### config.mk
export PLATFORM = asap7
export DESIGN_NAME = lfsr_prbs_gen_multi_flat
export DESIGN_NICKNAME = d
export VERILOG_FILES = /design/src/rtl/lfsr_prbs_gen_multi_if.sv /design/src/rtl/lfsr_prbs_gen_multi.sv /design/src/flat_wrapper.sv
export SDC_FILE = /design/constraint.sdc
export NUM_CORES = 1
export LEC_CHECK = 0
export ABC_AREA = 1
export ABC_CLOCK_PERIOD_IN_PS = 1999
export BUFFER_PORTS_ARGS = -buffer_cell BUFx3_ASAP7_75t_R
export CORE_MARGIN = 1
export CORE_UTILIZATION = 60
export CORNER = BC
export CTS_CLUSTER_DIAMETER = 40
export CTS_CLUSTER_SIZE = 14
export DETAILED_ROUTE_END_ITERATION = 6
export HOLD_SLACK_MARGIN = 2.0
export PLACE_DENSITY = 0.94
export SYNTH_ARGS = -nofsm -noshare
export SYNTH_HDL_FRONTEND = slang
export SYNTH_SLANG_ARGS = --single-unit
### constraint.sdc
# times in ps, capacitances in fF
create_clock -name clk -period 1999 [get_ports clk]
set_input_delay 499.75 -clock clk [delete_from_list [all_inputs] [get_ports clk]]
set_output_delay 499.75 -clock clk [all_outputs]
set_load 2 [all_outputs]
### src/rtl/lfsr_prbs_gen_multi_if.sv
// Word stream carrying PRBS data from the generator to its sink.
// The master drives data and valid; the slave answers with ready.
interface lfsr_prbs_gen_multi_if #(
    parameter int DATA_WIDTH = 32
);
    logic [DATA_WIDTH-1:0] data_out;
    logic                  data_valid;
    logic                  data_ready;

    modport master (
        output data_out,
        output data_valid,
        input  data_ready
    );

    modport slave (
        input  data_out,
        input  data_valid,
        output data_ready
    );
endinterface

### src/rtl/lfsr_prbs_gen_multi.sv
// Runtime-selectable PRBS7/9/15/23/31 generator (Fibonacci, MSB-first).
// It produces DATA_WIDTH bits per word and offers each word on a valid/ready stream.
// It also supports seed load, pause/resume, single-bit error injection and word/error counters.
module lfsr_prbs_gen_multi #(
    parameter int          DATA_WIDTH = 32,
    parameter logic [2:0]  INIT_MODE  = 3'd4,
    parameter logic [30:0] INIT_SEED  = 31'h7FFFFFFF
) (
    input  logic                         clk,
    input  logic                         rst,
    input  logic                         enable,
    input  logic [2:0]                   mode,
    input  logic                         load,
    input  logic [30:0]                  seed,
    input  logic                         err_inject,
    output logic [31:0]                  word_count,
    output logic [15:0]                  err_count,
    lfsr_prbs_gen_multi_if.master        stream
);

    typedef enum logic [0:0] {
        ST_IDLE = 1'b0,
        ST_RUN  = 1'b1
    } state_t;

    // Register mask for the LFSR length of a mode; the clock-pattern modes use no LFSR bits.
    function automatic logic [30:0] len_mask(input logic [2:0] m);
        logic [30:0] r;
        case (m)
            3'd0:    r = 31'h0000007F;
            3'd1:    r = 31'h000001FF;
            3'd2:    r = 31'h00007FFF;
            3'd3:    r = 31'h007FFFFF;
            3'd4:    r = 31'h7FFFFFFF;
            default: r = 31'h00000000;
        endcase
        return r;
    endfunction

    // Trim a seed to the mode length and replace the all-zero lockup state with all-ones.
    function automatic logic [30:0] fix_seed(input logic [30:0] s, input logic [2:0] m);
        logic [30:0] masked;
        masked = s & len_mask(m);
        if (masked == 31'h00000000) begin
            masked = len_mask(m);
        end
        return masked;
    endfunction

    // Feedback bit of the selected polynomial; this bit is also the output bit.
    function automatic logic tap_bit(input logic [30:0] s, input logic [2:0] m);
        logic r;
        case (m)
            3'd0:    r = s[6]  ^ s[5];
            3'd1:    r = s[8]  ^ s[4];
            3'd2:    r = s[14] ^ s[13];
            3'd3:    r = s[22] ^ s[17];
            3'd4:    r = s[30] ^ s[27];
            default: r = 1'b0;
        endcase
        return r;
    endfunction

    state_t                  state_r;
    state_t                  state_next_s;
    logic [30:0]             lfsr_r;
    logic [2:0]              mode_q_r;
    logic [DATA_WIDTH-1:0]   data_r;
    logic                    valid_r;
    logic [31:0]             word_count_r;
    logic [15:0]             err_count_r;
    logic                    pending_r;
    logic                    word_err_r;

    logic                    hs_s;
    logic                    gen_s;
    logic                    drop_s;
    logic [2:0]              gen_mode_s;
    logic [30:0]             walk_s;
    logic [30:0]             gen_lfsr_s;
    logic [DATA_WIDTH-1:0]   prbs_word_s;
    logic [DATA_WIDTH-1:0]   clk_word_s;
    logic [DATA_WIDTH-1:0]   gen_word_s;
    logic                    fb_s;

    assign stream.data_out   = data_r;
    assign stream.data_valid = valid_r;
    assign word_count        = word_count_r;
    assign err_count         = err_count_r;

    // Next-word generator: walks the LFSR DATA_WIDTH steps, first bit lands in the MSB.
    always_comb begin
        gen_mode_s  = (state_r == ST_IDLE) ? mode : mode_q_r;
        walk_s      = fix_seed(lfsr_r, gen_mode_s);
        prbs_word_s = '0;
        clk_word_s  = '0;
        fb_s        = 1'b0;
        for (int i = DATA_WIDTH - 1; i >= 0; i--) begin
            fb_s           = tap_bit(walk_s, gen_mode_s);
            walk_s         = {walk_s[29:0], fb_s} & len_mask(gen_mode_s);
            prbs_word_s[i] = fb_s;
            clk_word_s[i]  = (((DATA_WIDTH - 1 - i) % 2) == 0);
        end
        if (gen_mode_s < 3'd5) begin
            gen_lfsr_s = walk_s;
            gen_word_s = prbs_word_s;
        end else begin
            gen_lfsr_s = lfsr_r;
            gen_word_s = clk_word_s;
        end
        gen_word_s[0] = gen_word_s[0] ^ pending_r;
    end

    // Next-state logic: decides when a new word is generated or the stream goes quiet.
    always_comb begin
        state_next_s = state_r;
        gen_s        = 1'b0;
        drop_s       = 1'b0;
        hs_s         = valid_r && stream.data_ready;
        if (load) begin
            state_next_s = enable ? ST_RUN : ST_IDLE;
        end else begin
            case (state_r)
                ST_IDLE: begin
                    if (enable) begin
                        state_next_s = ST_RUN;
                        gen_s        = 1'b1;
                    end else begin
                        state_next_s = ST_IDLE;
                    end
                end
                ST_RUN: begin
                    if (!valid_r || hs_s) begin
                        if (enable) begin
                            gen_s = 1'b1;
                        end else begin
                            state_next_s = ST_IDLE;
                            drop_s       = 1'b1;
                        end
                    end else begin
                        state_next_s = ST_RUN;
                    end
                end
                default: begin
                    state_next_s = ST_IDLE;
                end
            endcase
        end
    end

    // FSM state register.
    always_ff @(posedge clk) begin
        if (!rst) begin
            state_r <= ST_IDLE;
        end else begin
            state_r <= state_next_s;
        end
    end

    // Datapath registers: LFSR, output word, counters and error-injection bookkeeping.
    always_ff @(posedge clk) begin
        if (!rst) begin
            lfsr_r       <= fix_seed(INIT_SEED, INIT_MODE);
            mode_q_r     <= INIT_MODE;
            data_r       <= '0;
            valid_r      <= 1'b0;
            word_count_r <= 32'd0;
            err_count_r  <= 16'd0;
            pending_r    <= 1'b0;
            word_err_r   <= 1'b0;
        end else if (load) begin
            // Load discards any word on offer, even one being accepted right now.
            lfsr_r       <= fix_seed(seed, mode);
            mode_q_r     <= mode;
            data_r       <= '0;
            valid_r      <= 1'b0;
            word_count_r <= 32'd0;
            err_count_r  <= 16'd0;
            pending_r    <= 1'b0;
            word_err_r   <= 1'b0;
        end else begin
            if (gen_s) begin
                lfsr_r     <= gen_lfsr_s;
                data_r     <= gen_word_s;
                valid_r    <= 1'b1;
                word_err_r <= pending_r;
                // A pulse landing while an error is still pending merges with it.
                pending_r  <= err_inject & ~pending_r;
                if (state_r == ST_IDLE) begin
                    mode_q_r <= mode;
                end
            end else begin
                pending_r <= pending_r | err_inject;
                if (drop_s) begin
                    valid_r <= 1'b0;
                end
            end
            if (hs_s) begin
                word_count_r <= word_count_r + 32'd1;
                if (word_err_r && (err_count_r != 16'hFFFF)) begin
                    err_count_r <= err_count_r + 16'd1;
                end
            end
        end
    end

endmodule

### src/flat_wrapper.sv
// flat-port wrapper written by rule: the top's interface ports become plain ports
module lfsr_prbs_gen_multi_flat 
#(
    parameter int          DATA_WIDTH = 32,
    parameter logic [2:0]  INIT_MODE  = 3'd4,
    parameter logic [30:0] INIT_SEED  = 31'h7FFFFFFF
)
  (clk, rst, enable, mode, load, seed, err_inject, word_count, err_count, stream_data_out, stream_data_valid, stream_data_ready);
  lfsr_prbs_gen_multi_if #(.DATA_WIDTH(DATA_WIDTH)) stream_i ();
  input  logic clk;
  input  logic rst;
  input  logic enable;
  input  logic [2:0] mode;
  input  logic load;
  input  logic [30:0] seed;
  input  logic err_inject;
  output logic [31:0] word_count;
  output logic [15:0] err_count;
  output wire logic [$bits(stream_i.data_out)-1:0] stream_data_out;
  output wire logic [$bits(stream_i.data_valid)-1:0] stream_data_valid;
  input wire logic [$bits(stream_i.data_ready)-1:0] stream_data_ready;
  assign stream_data_out = stream_i.data_out;
  assign stream_data_valid = stream_i.data_valid;
  assign stream_i.data_ready = stream_data_ready;
  lfsr_prbs_gen_multi #(.DATA_WIDTH(DATA_WIDTH), .INIT_MODE(INIT_MODE), .INIT_SEED(INIT_SEED)) u_core (.clk(clk), .rst(rst), .enable(enable), .mode(mode), .load(load), .seed(seed), .err_inject(err_inject), .word_count(word_count), .err_count(err_count), .stream(stream_i));
endmodule
==> flow_metrics.py, run 1 <==
metrics = {
    "flow_run": {
        "maxCapViolCount": 0,
    },
    "place": {
        "place_area_sq_um": 163.0,
        "io_buffers": 120,
        "pre_cts_slack_ps": 750.7,
        "gp_congestion": 0.6407,
        "dp.cells": 1548,
        "dpl.hpwl_mm": 2.818,
    },
    "synth": {
        "yosysTopAreaCellShare": 0.2246,
        "synthArstFlopShare": 0,
        "synthesis.nets": 1401,
        "syn_area_sq_um": 153.2,
        "syn_inst": 1361,
        "avgSynthCellArea_sq_um": 0.1125,
        "synth_commonest_cells": "INVx1 (226), NOR2x1 (136), DFFHQNx1 (118), NAND2x1 (116), AOI21x1 (107)",
        "synth_seq_area_share": 0.2246,
        "yosysWarningCount": 1,
        "ys_seq_elements": 118,
        "synth_cell_types": 39,
        "synth-main-ff-cell": "DFFHQNx1",
        "synth_top_area_cell": "DFFHQNx1",
        "yosysMostFrequentCell": "INVx1",
        "netlist_top_cells_area": "DFFHQNx1 (22%), AOI21x1 (8.1%), NOR2x1 (7.8%)",
    },
    "floorplan": {
        "initial_core_util": 0.6140,
        "die_area_sq_um": 323.2,
        "rows": 58,
        "core-area_sq_um": 249.5,
        "io_pins": 121,
        "die_x_microns": 17.98,
        "die_h_microns": 17.98,
    },
    "status": {
        "status": "complete, no violations",
    },
    "global_route": {
        "grt_pass1_vias": 11110,
        "grt_start_max_net_pins": 50,
        "globalRouteOverflowTotal": 0,
        "grt_pass1_wl_mm": 5.643,
        "grt_usage": 0.1349,
    },
    "timing": {
        "grt_setup_unrepaired": "no",
        "period_needed_ps": 1204,
        "setup_ws_ps": 795.4,
        "finalSetupTns_ps": 0,
        "slew_headroom": 0.3087,
        "clock.fmax_mhz": 830.8,
        "skew_ps": 9.833,
        "hold_ws_ps": 37.20,
        "setup_viol": 0,
        "maxSlewViolCount": 0,
        "hold_viol": 0,
        "min_period_over_period": 0.6021,
        "worstMarginPinSlew_ps": 221.2,
    },
    "clock_tree": {
        "cts_made_buffers": 17,
        "postCtsSetupRepairBufs": 0,
        "cts_sinks": 118,
        "clk_pin_slew_ps": 12,
        "cts_tree": "done",
        "root_buffer": "BUFx4",
        "cts-resized-gates": 0,
        "cts-htree-levels": 4,
        "postCtsHoldBufs": 0,
        "clockBufferDepth": 2,
        "insertion_delay_ps": 67,
    },
    "route": {
        "wirelength_mm": 3.610,
        "drt.antenna.violating_nets": 0,
        "drtIter0Drc": 309,
        "wl_per_cell_microns": 2.285,
        "vias_per_cell": 7.694,
        "vias": 12160,
        "drtPass1Iterations": 4,
        "drc": 0,
    },
    "pwr": {
        "power_density_mw_per_mm2": 2289,
        "netSwitchingFraction": 0.4092,
        "seqPwrFrac": 0.252,
        "leakagePower_nw": 113.4,
        "max-vdd-ir-drop_mv": 1.435,
        "pwr-share-comb": 0.440,
        "switching_power_w": 0.0001600,
        "p_clk_frac": 0.307,
        "internal_power_w": 0.0002309,
    },
    "layout": {
        "fin_nets": 1491,
        "area_growth_pct": 11.48,
        "final_cells": 1580,
        "num_antenna_cells": 0,
        "final_cell_area_sq_um": 170.8,
        "drive_above_1_share": 0.3197,
    },
    "worst_setup_path": {
        "r2r_slack_ps": 1153,
        "setup.worst_path.start_class": "input port",
        "cp_data_arrival_time_ps": 1246,
        "crit_slowest_cell": "OR3x1",
        "cp_max_fo": 27,
        "slowest_delay_ps": 91,
        "required_ps": 2042,
        "endpoint_kind": "flip-flop",
        "crit_type": "input port to flip-flop",
    },
    "worst_hold_path": {
        "hp-class": "flip-flop to flip-flop",
    },
}
[state kept, by name, summed over array words and instances (netlist names)]
name / cells
u_core.err_count: 16
u_core.word_err_r: 1
u_core.pending_r: 1
u_core.lfsr_r: 31
u_core.stream.data_valid: 1
u_core.word_count: 32
u_core.mode_q_r: 3
u_core.state_r: 1
u_core.stream.data_out: 32
[cell usage in the layout (no fill, tap or decap), types with 4 or more instances in the layout]
cell type     instances
AND2x2               62
AND3x1               61
AND5x1                5
AO21x1               79
AO221x1              13
AOI211x1              5
AOI21x1             107
AOI221x1              5
BUFx10               16
BUFx3               121
CKINVDCx6p67          4
DFFHQNx1            118
INVx1               225
INVx2                 7
NAND2x1             116
NAND2x2              15
NAND3x1              10
NAND3x2               4
NOR2x1              136
NOR2x2               16
NOR3x1                5
OA211x2              24
OA21x2              102
OAI21x1              99
XNOR2x2              29
XOR2x2               47
[path summary, 6_finish.rpt]
check,startpoint,cells past startpoint,end
worst min register to register,u_core.err_count[5]$_SDFFE_PP0P_,1,u_core.err_count[5]$_SDFFE_PP0P_
worst min-delay path,u_core.err_count[5]$_SDFFE_PP0P_,1,u_core.err_count[5]$_SDFFE_PP0P_
worst max-delay path,mode[2],31,u_core.lfsr_r[3]$_SDFFE_PN1P_
worst max register to register,u_core.state_r$_SDFF_PN0_,30,u_core.lfsr_r[3]$_SDFFE_PN1P_
[cell families after synthesis]
family                 share of synthesized area
flip-flops                                0.2246
AO/OA/AOI/OAI                             0.3204
XOR/XNOR                                 0.08186
buffers and inverters                    0.09376
AND/OR/NAND/NOR                           0.2794
[cell type report]
cell class	instances	area, sq um
multi-input cells	961	104.4
inverters	232	10.25
well taps	116	3.383
fillers	1126	78.70
clock buffers	19	4.243
repair buffers	121	10.59
flip-flops and latches	118	34.41
clock inverters	13	3.485
[critical path: cells and delay by family]
| kind | cells | cell delay, ps |
|---|---|---|
| AOI/OAI and AO/OA | 10 | 204 |
| xor gates and xnor gates | 3 | 80 |
| buffers and inverters | 1 | 17 |
| and+or+nand+nor | 17 | 427 |
[power groups by stage]
| stage | combinational [W] | clock (W) | sequential (W) |
|---|---|---|---|
| 3_5_place_dp | 0.000168 | 0 | 0.000101 |
| 6_report | 0.000172 | 0.000120 | 0.0000987 |
| 5_1_grt | 0.000177 | 0.000123 | 0.0000988 |
| 3_3_place_gp | 0.000166 | 0 | 0.000101 |
| 2_1_floorplan | 0.000149 | 0 | 0.000100 |
| 4_1_cts | 0.000170 | 0.000120 | 0.0000986 |
[per-layer routing]
metal | up-vias | track usage | wire (microns)
M4 | 144 | 0.03432 | 480
M5 | 8 | 0.03435 | 121
M7 | - | 0 | 0
M2 | 6439 | 0.3025 | 1179
M1 | 4610 | - | -
M6 | 0 | 0 | 1
M3 | 956 | 0.2836 | 1827
[metrics by stage]
stage | util | power [W]
2_1_floorplan | - | 0.0002492
3_3_place_gp | 0.6535 | 0.0002673
3_5_place_dp | 0.6535 | 0.0002696
4_1_cts | 0.6845 | 0.0003881
5_1_grt | 0.6845 | 0.0003985
6_report | 0.6845 | 0.0003909
(Power assumes the default switching activity.)
==> inputs of run 2 (changes only) <==
--- a/config.mk
+++ b/config.mk
@@ -5,17 +5,17 @@
 export SDC_FILE = /design/constraint.sdc
 export NUM_CORES = 1
 export LEC_CHECK = 0
-export ABC_AREA = 1
-export ABC_CLOCK_PERIOD_IN_PS = 1999
+export ABC_AREA = 0
+export ABC_CLOCK_PERIOD_IN_PS = 1000
 export BUFFER_PORTS_ARGS = -buffer_cell BUFx3_ASAP7_75t_R
 export CORE_MARGIN = 1
-export CORE_UTILIZATION = 60
+export CORE_UTILIZATION = 54
 export CORNER = BC
 export CTS_CLUSTER_DIAMETER = 40
 export CTS_CLUSTER_SIZE = 14
 export DETAILED_ROUTE_END_ITERATION = 6
 export HOLD_SLACK_MARGIN = 2.0
-export PLACE_DENSITY = 0.94
+export PLACE_DENSITY = 0.9
 export SYNTH_ARGS = -nofsm -noshare
 export SYNTH_HDL_FRONTEND = slang
 export SYNTH_SLANG_ARGS = --single-unit
==> constraint.sdc (replaced) <==
# times in ps, capacitances in fF
create_clock -name clk -period 1000 [get_ports clk]
set_input_delay 250 -clock clk [delete_from_list [all_inputs] [get_ports clk]]
set_output_delay 250 -clock clk [all_outputs]
set_load 2 [all_outputs]
==> flow_metrics.py, run 2 <==
metrics = {
    "route": {
        "drt.antenna.violating_nets": 0,
        "vias": 11290,
        "drtIter0Drc": 317,
        "drtPass1Iterations": 4,
        "drc": 0,
        "wirelength_mm": 3.543,
        "wl_per_cell_microns": 2.670,
        "vias_per_cell": 8.506,
    },
    "layout": {
        "post-route-util": 0.6065,
        "fin_nets": 1236,
        "area_growth_pct": 10.59,
        "final_cell_mix": "INVx1 (122), BUFx3 (122), DFFHQNx1 (118)",
        "drive_above_1_share": 0.3763,
        "final_cells": 1327,
        "num_antenna_cells": 0,
    },
    "worst_setup_path": {
        "endpoint_kind": "flip-flop",
        "r2r_slack_ps": 317,
        "setup.worst_path.start_class": "input port",
        "required_ps": 1052,
        "crit_type": "input port to flip-flop",
        "cp_max_fo": 19,
        "reg2reg_from": "u_core.state_r$_SDFF_PN0_",
        "rr_endpoint": "u_core.lfsr_r[2]$_SDFFE_PN1P_",
        "cp_data_arrival_time_ps": 855,
        "rr_worst_depth": 19,
    },
    "pwr": {
        "max-vdd-ir-drop_mv": 2.779,
        "leakagePower_nw": 105.7,
        "power_density_mw_per_mm2": 4907,
    },
    "synth": {
        "yosysWarningCount": 1,
        "yosysMostFrequentCell": "INVx1",
        "ys_seq_elements": 118,
        "synth_top_area_cell": "DFFHQNx1",
        "synth_comb_area_leader": "compound AO/OA/AOI/OAI gates",
        "avgSynthCellArea_sq_um": 0.1234,
        "synth_cell_types": 47,
        "synthArstFlopShare": 0,
        "synthesis.nets": 1175,
        "synth-xor-area-share": 0.1319,
        "yosysTopAreaCellShare": 0.2456,
        "synth_compound_area_frac": 0.2864,
        "synth-main-ff-cell": "DFFHQNx1",
        "synth_commonest_cells": "INVx1 (122), DFFHQNx1 (118), NAND2x1 (79), AND3x1 (74), BUFx2 (74)",
        "synth_seq_area_share": 0.2456,
        "synthAdderAreaFrac": 0,
        "syn_inst": 1135,
        "syn_area_sq_um": 140.1,
        "synth-simple-area-share": 0.2539,
        "netlist_top_cells_area": "DFFHQNx1 (25%), XOR2x2 (7.1%), XNOR2x2 (5.7%)",
    },
    "timing": {
        "skew_ps": 5.865,
        "setup_viol": 0,
        "min_period_over_period": 0.8030,
        "worstMarginPinSlew_ps": 202.8,
        "maxSlewViolCount": 0,
        "slew_headroom": 0.3663,
        "hold_viol": 0,
        "clock.fmax_mhz": 1245,
        "finalSetupTns_ps": 0,
        "period_needed_ps": 803.0,
        "grt_setup_unrepaired": "no",
    },
    "floorplan": {
        "die_h_microns": 18.11,
        "core-area_sq_um": 255.5,
        "die_x_microns": 18.11,
        "io_pins": 121,
        "rows": 59,
        "die_area_sq_um": 327.9,
        "initial_core_util": 0.5484,
    },
    "global_route": {
        "globalRouteOverflowTotal": 0,
        "grt_pass1_vias": 10080,
        "grt_start_max_net_pins": 70,
        "grt_pass1_wl_mm": 5.331,
        "grt_usage": 0.1276,
    },
    "worst_hold_path": {
        "worstHoldStart": "u_core.err_count[15]$_SDFFE_PP0P_",
        "whs_path_depth": 1,
        "hp-class": "flip-flop to flip-flop",
        "hold_end": "u_core.err_count[15]$_SDFFE_PP0P_",
    },
    "clock_tree": {
        "insertion_delay_ps": 65,
        "postCtsSetupRepairBufs": 0,
        "cts_sinks": 118,
        "postCtsHoldBufs": 0,
        "cts_tree": "done",
        "cts-resized-gates": 0,
        "root_buffer": "BUFx4",
        "clockBufferDepth": 2,
        "clk_pin_slew_ps": 11,
        "cts-htree-levels": 4,
        "cts_made_buffers": 17,
    },
    "place": {
        "gp_congestion": 0.6692,
        "dpl.hpwl_mm": 2.700,
        "io_buffers": 120,
        "dp.cells": 1294,
    },
    "flow_run": {
        "maxCapViolCount": 0,
    },
    "status": {
        "status": "complete, no violations",
    },
}
[run 2: per-stage QoR]
stage / hold WS, ps / setup WS (ps) / area (sq um) / power, W
6_report: 40.57 / 197.0 / 155.0 / 0.0007604
5_1_grt: 42.30 / 188.6 / 155.0 / 0.0007727
4_1_cts: 40.74 / 206.9 / 154.8 / 0.0007544
3_5_place_dp: 39.94 / 139.4 / 148.0 / 0.0005051
3_3_place_gp: 38.74 / 156.0 / 148.0 / 0.0005021
2_1_floorplan: 37.24 / 229.8 / 140.1 / 0.0004714
[run 2: cells by family after synthesis]
family / after synthesis
buffers and inverters: 203
DFF: 118
xor gates and xnor gates: 115
and+or+nand+nor: 381
AOI/OAI and AO/OA: 318
[run 2: critical path: stages]
cell	delay (ps)
BUFx3	13
NAND2x1	17
AND2x2	35
AO21x1	50
AOI221x1	34
AND5x2	37
NAND2x1	54
AO21x1	43
AND3x2	33
OA31x2	24
AND2x4	19
XNOR2x2	29
OA21x2	26
XNOR2x2	26
OA21x2	20
XNOR2x1	18
AOI221x1	33
XOR2x2	40
AO221x1	21
AO221x1	23
[run 2: final cells by class]
cell class	count	area, sq um
clock buffer	25	5.613
clock inverter	7	1.152
fill	1172	100.5
inverter	122	5.336
multi-input combinational	814	94.19
sequential	118	34.41
tap	118	3.441
timing repair buffer	123	10.82
[run 2: worst max path at each step]
stage                       start                             to  slack [ps]  depth (start not counted)
after global routing      mode[0]  u_core.lfsr_r[2]$_SDFFE_PN1P_         189                         20
after floorplan           mode[2]  u_core.lfsr_r[2]$_SDFFE_PN1P_         230                         22
after global placement    mode[0]  u_core.lfsr_r[2]$_SDFFE_PN1P_         156                         20
after CTS                 mode[0]  u_core.lfsr_r[2]$_SDFFE_PN1P_         207                         20
final                     mode[0]  u_core.lfsr_r[2]$_SDFFE_PN1P_         197                         20
after detailed placement  mode[0]  u_core.lfsr_r[2]$_SDFFE_PN1P_         139                         20
[run 2: where the power goes]
group	internal, W	switching, W
combinational	0.000154	0.000150
clock	0.000165	0.0000884
sequential	0.000189	0.0000149
total	0.000507	0.000253
[run 2: layer usage]
| metal | routed length, microns | up-vias | global-route usage | share of wire |
|---|---|---|---|---|
| M7 | 0 | - | 0 | 0 |
| M6 | 1 | 0 | 0 | 0.00028 |
| M5 | 129 | 2 | 0.03786 | 0.036 |
| M4 | 553 | 151 | 0.05058 | 0.16 |
| M3 | 1747 | 1088 | 0.2596 | 0.49 |
| M2 | 1111 | 5918 | 0.2748 | 0.31 |
| M1 | - | 4128 | - | - |
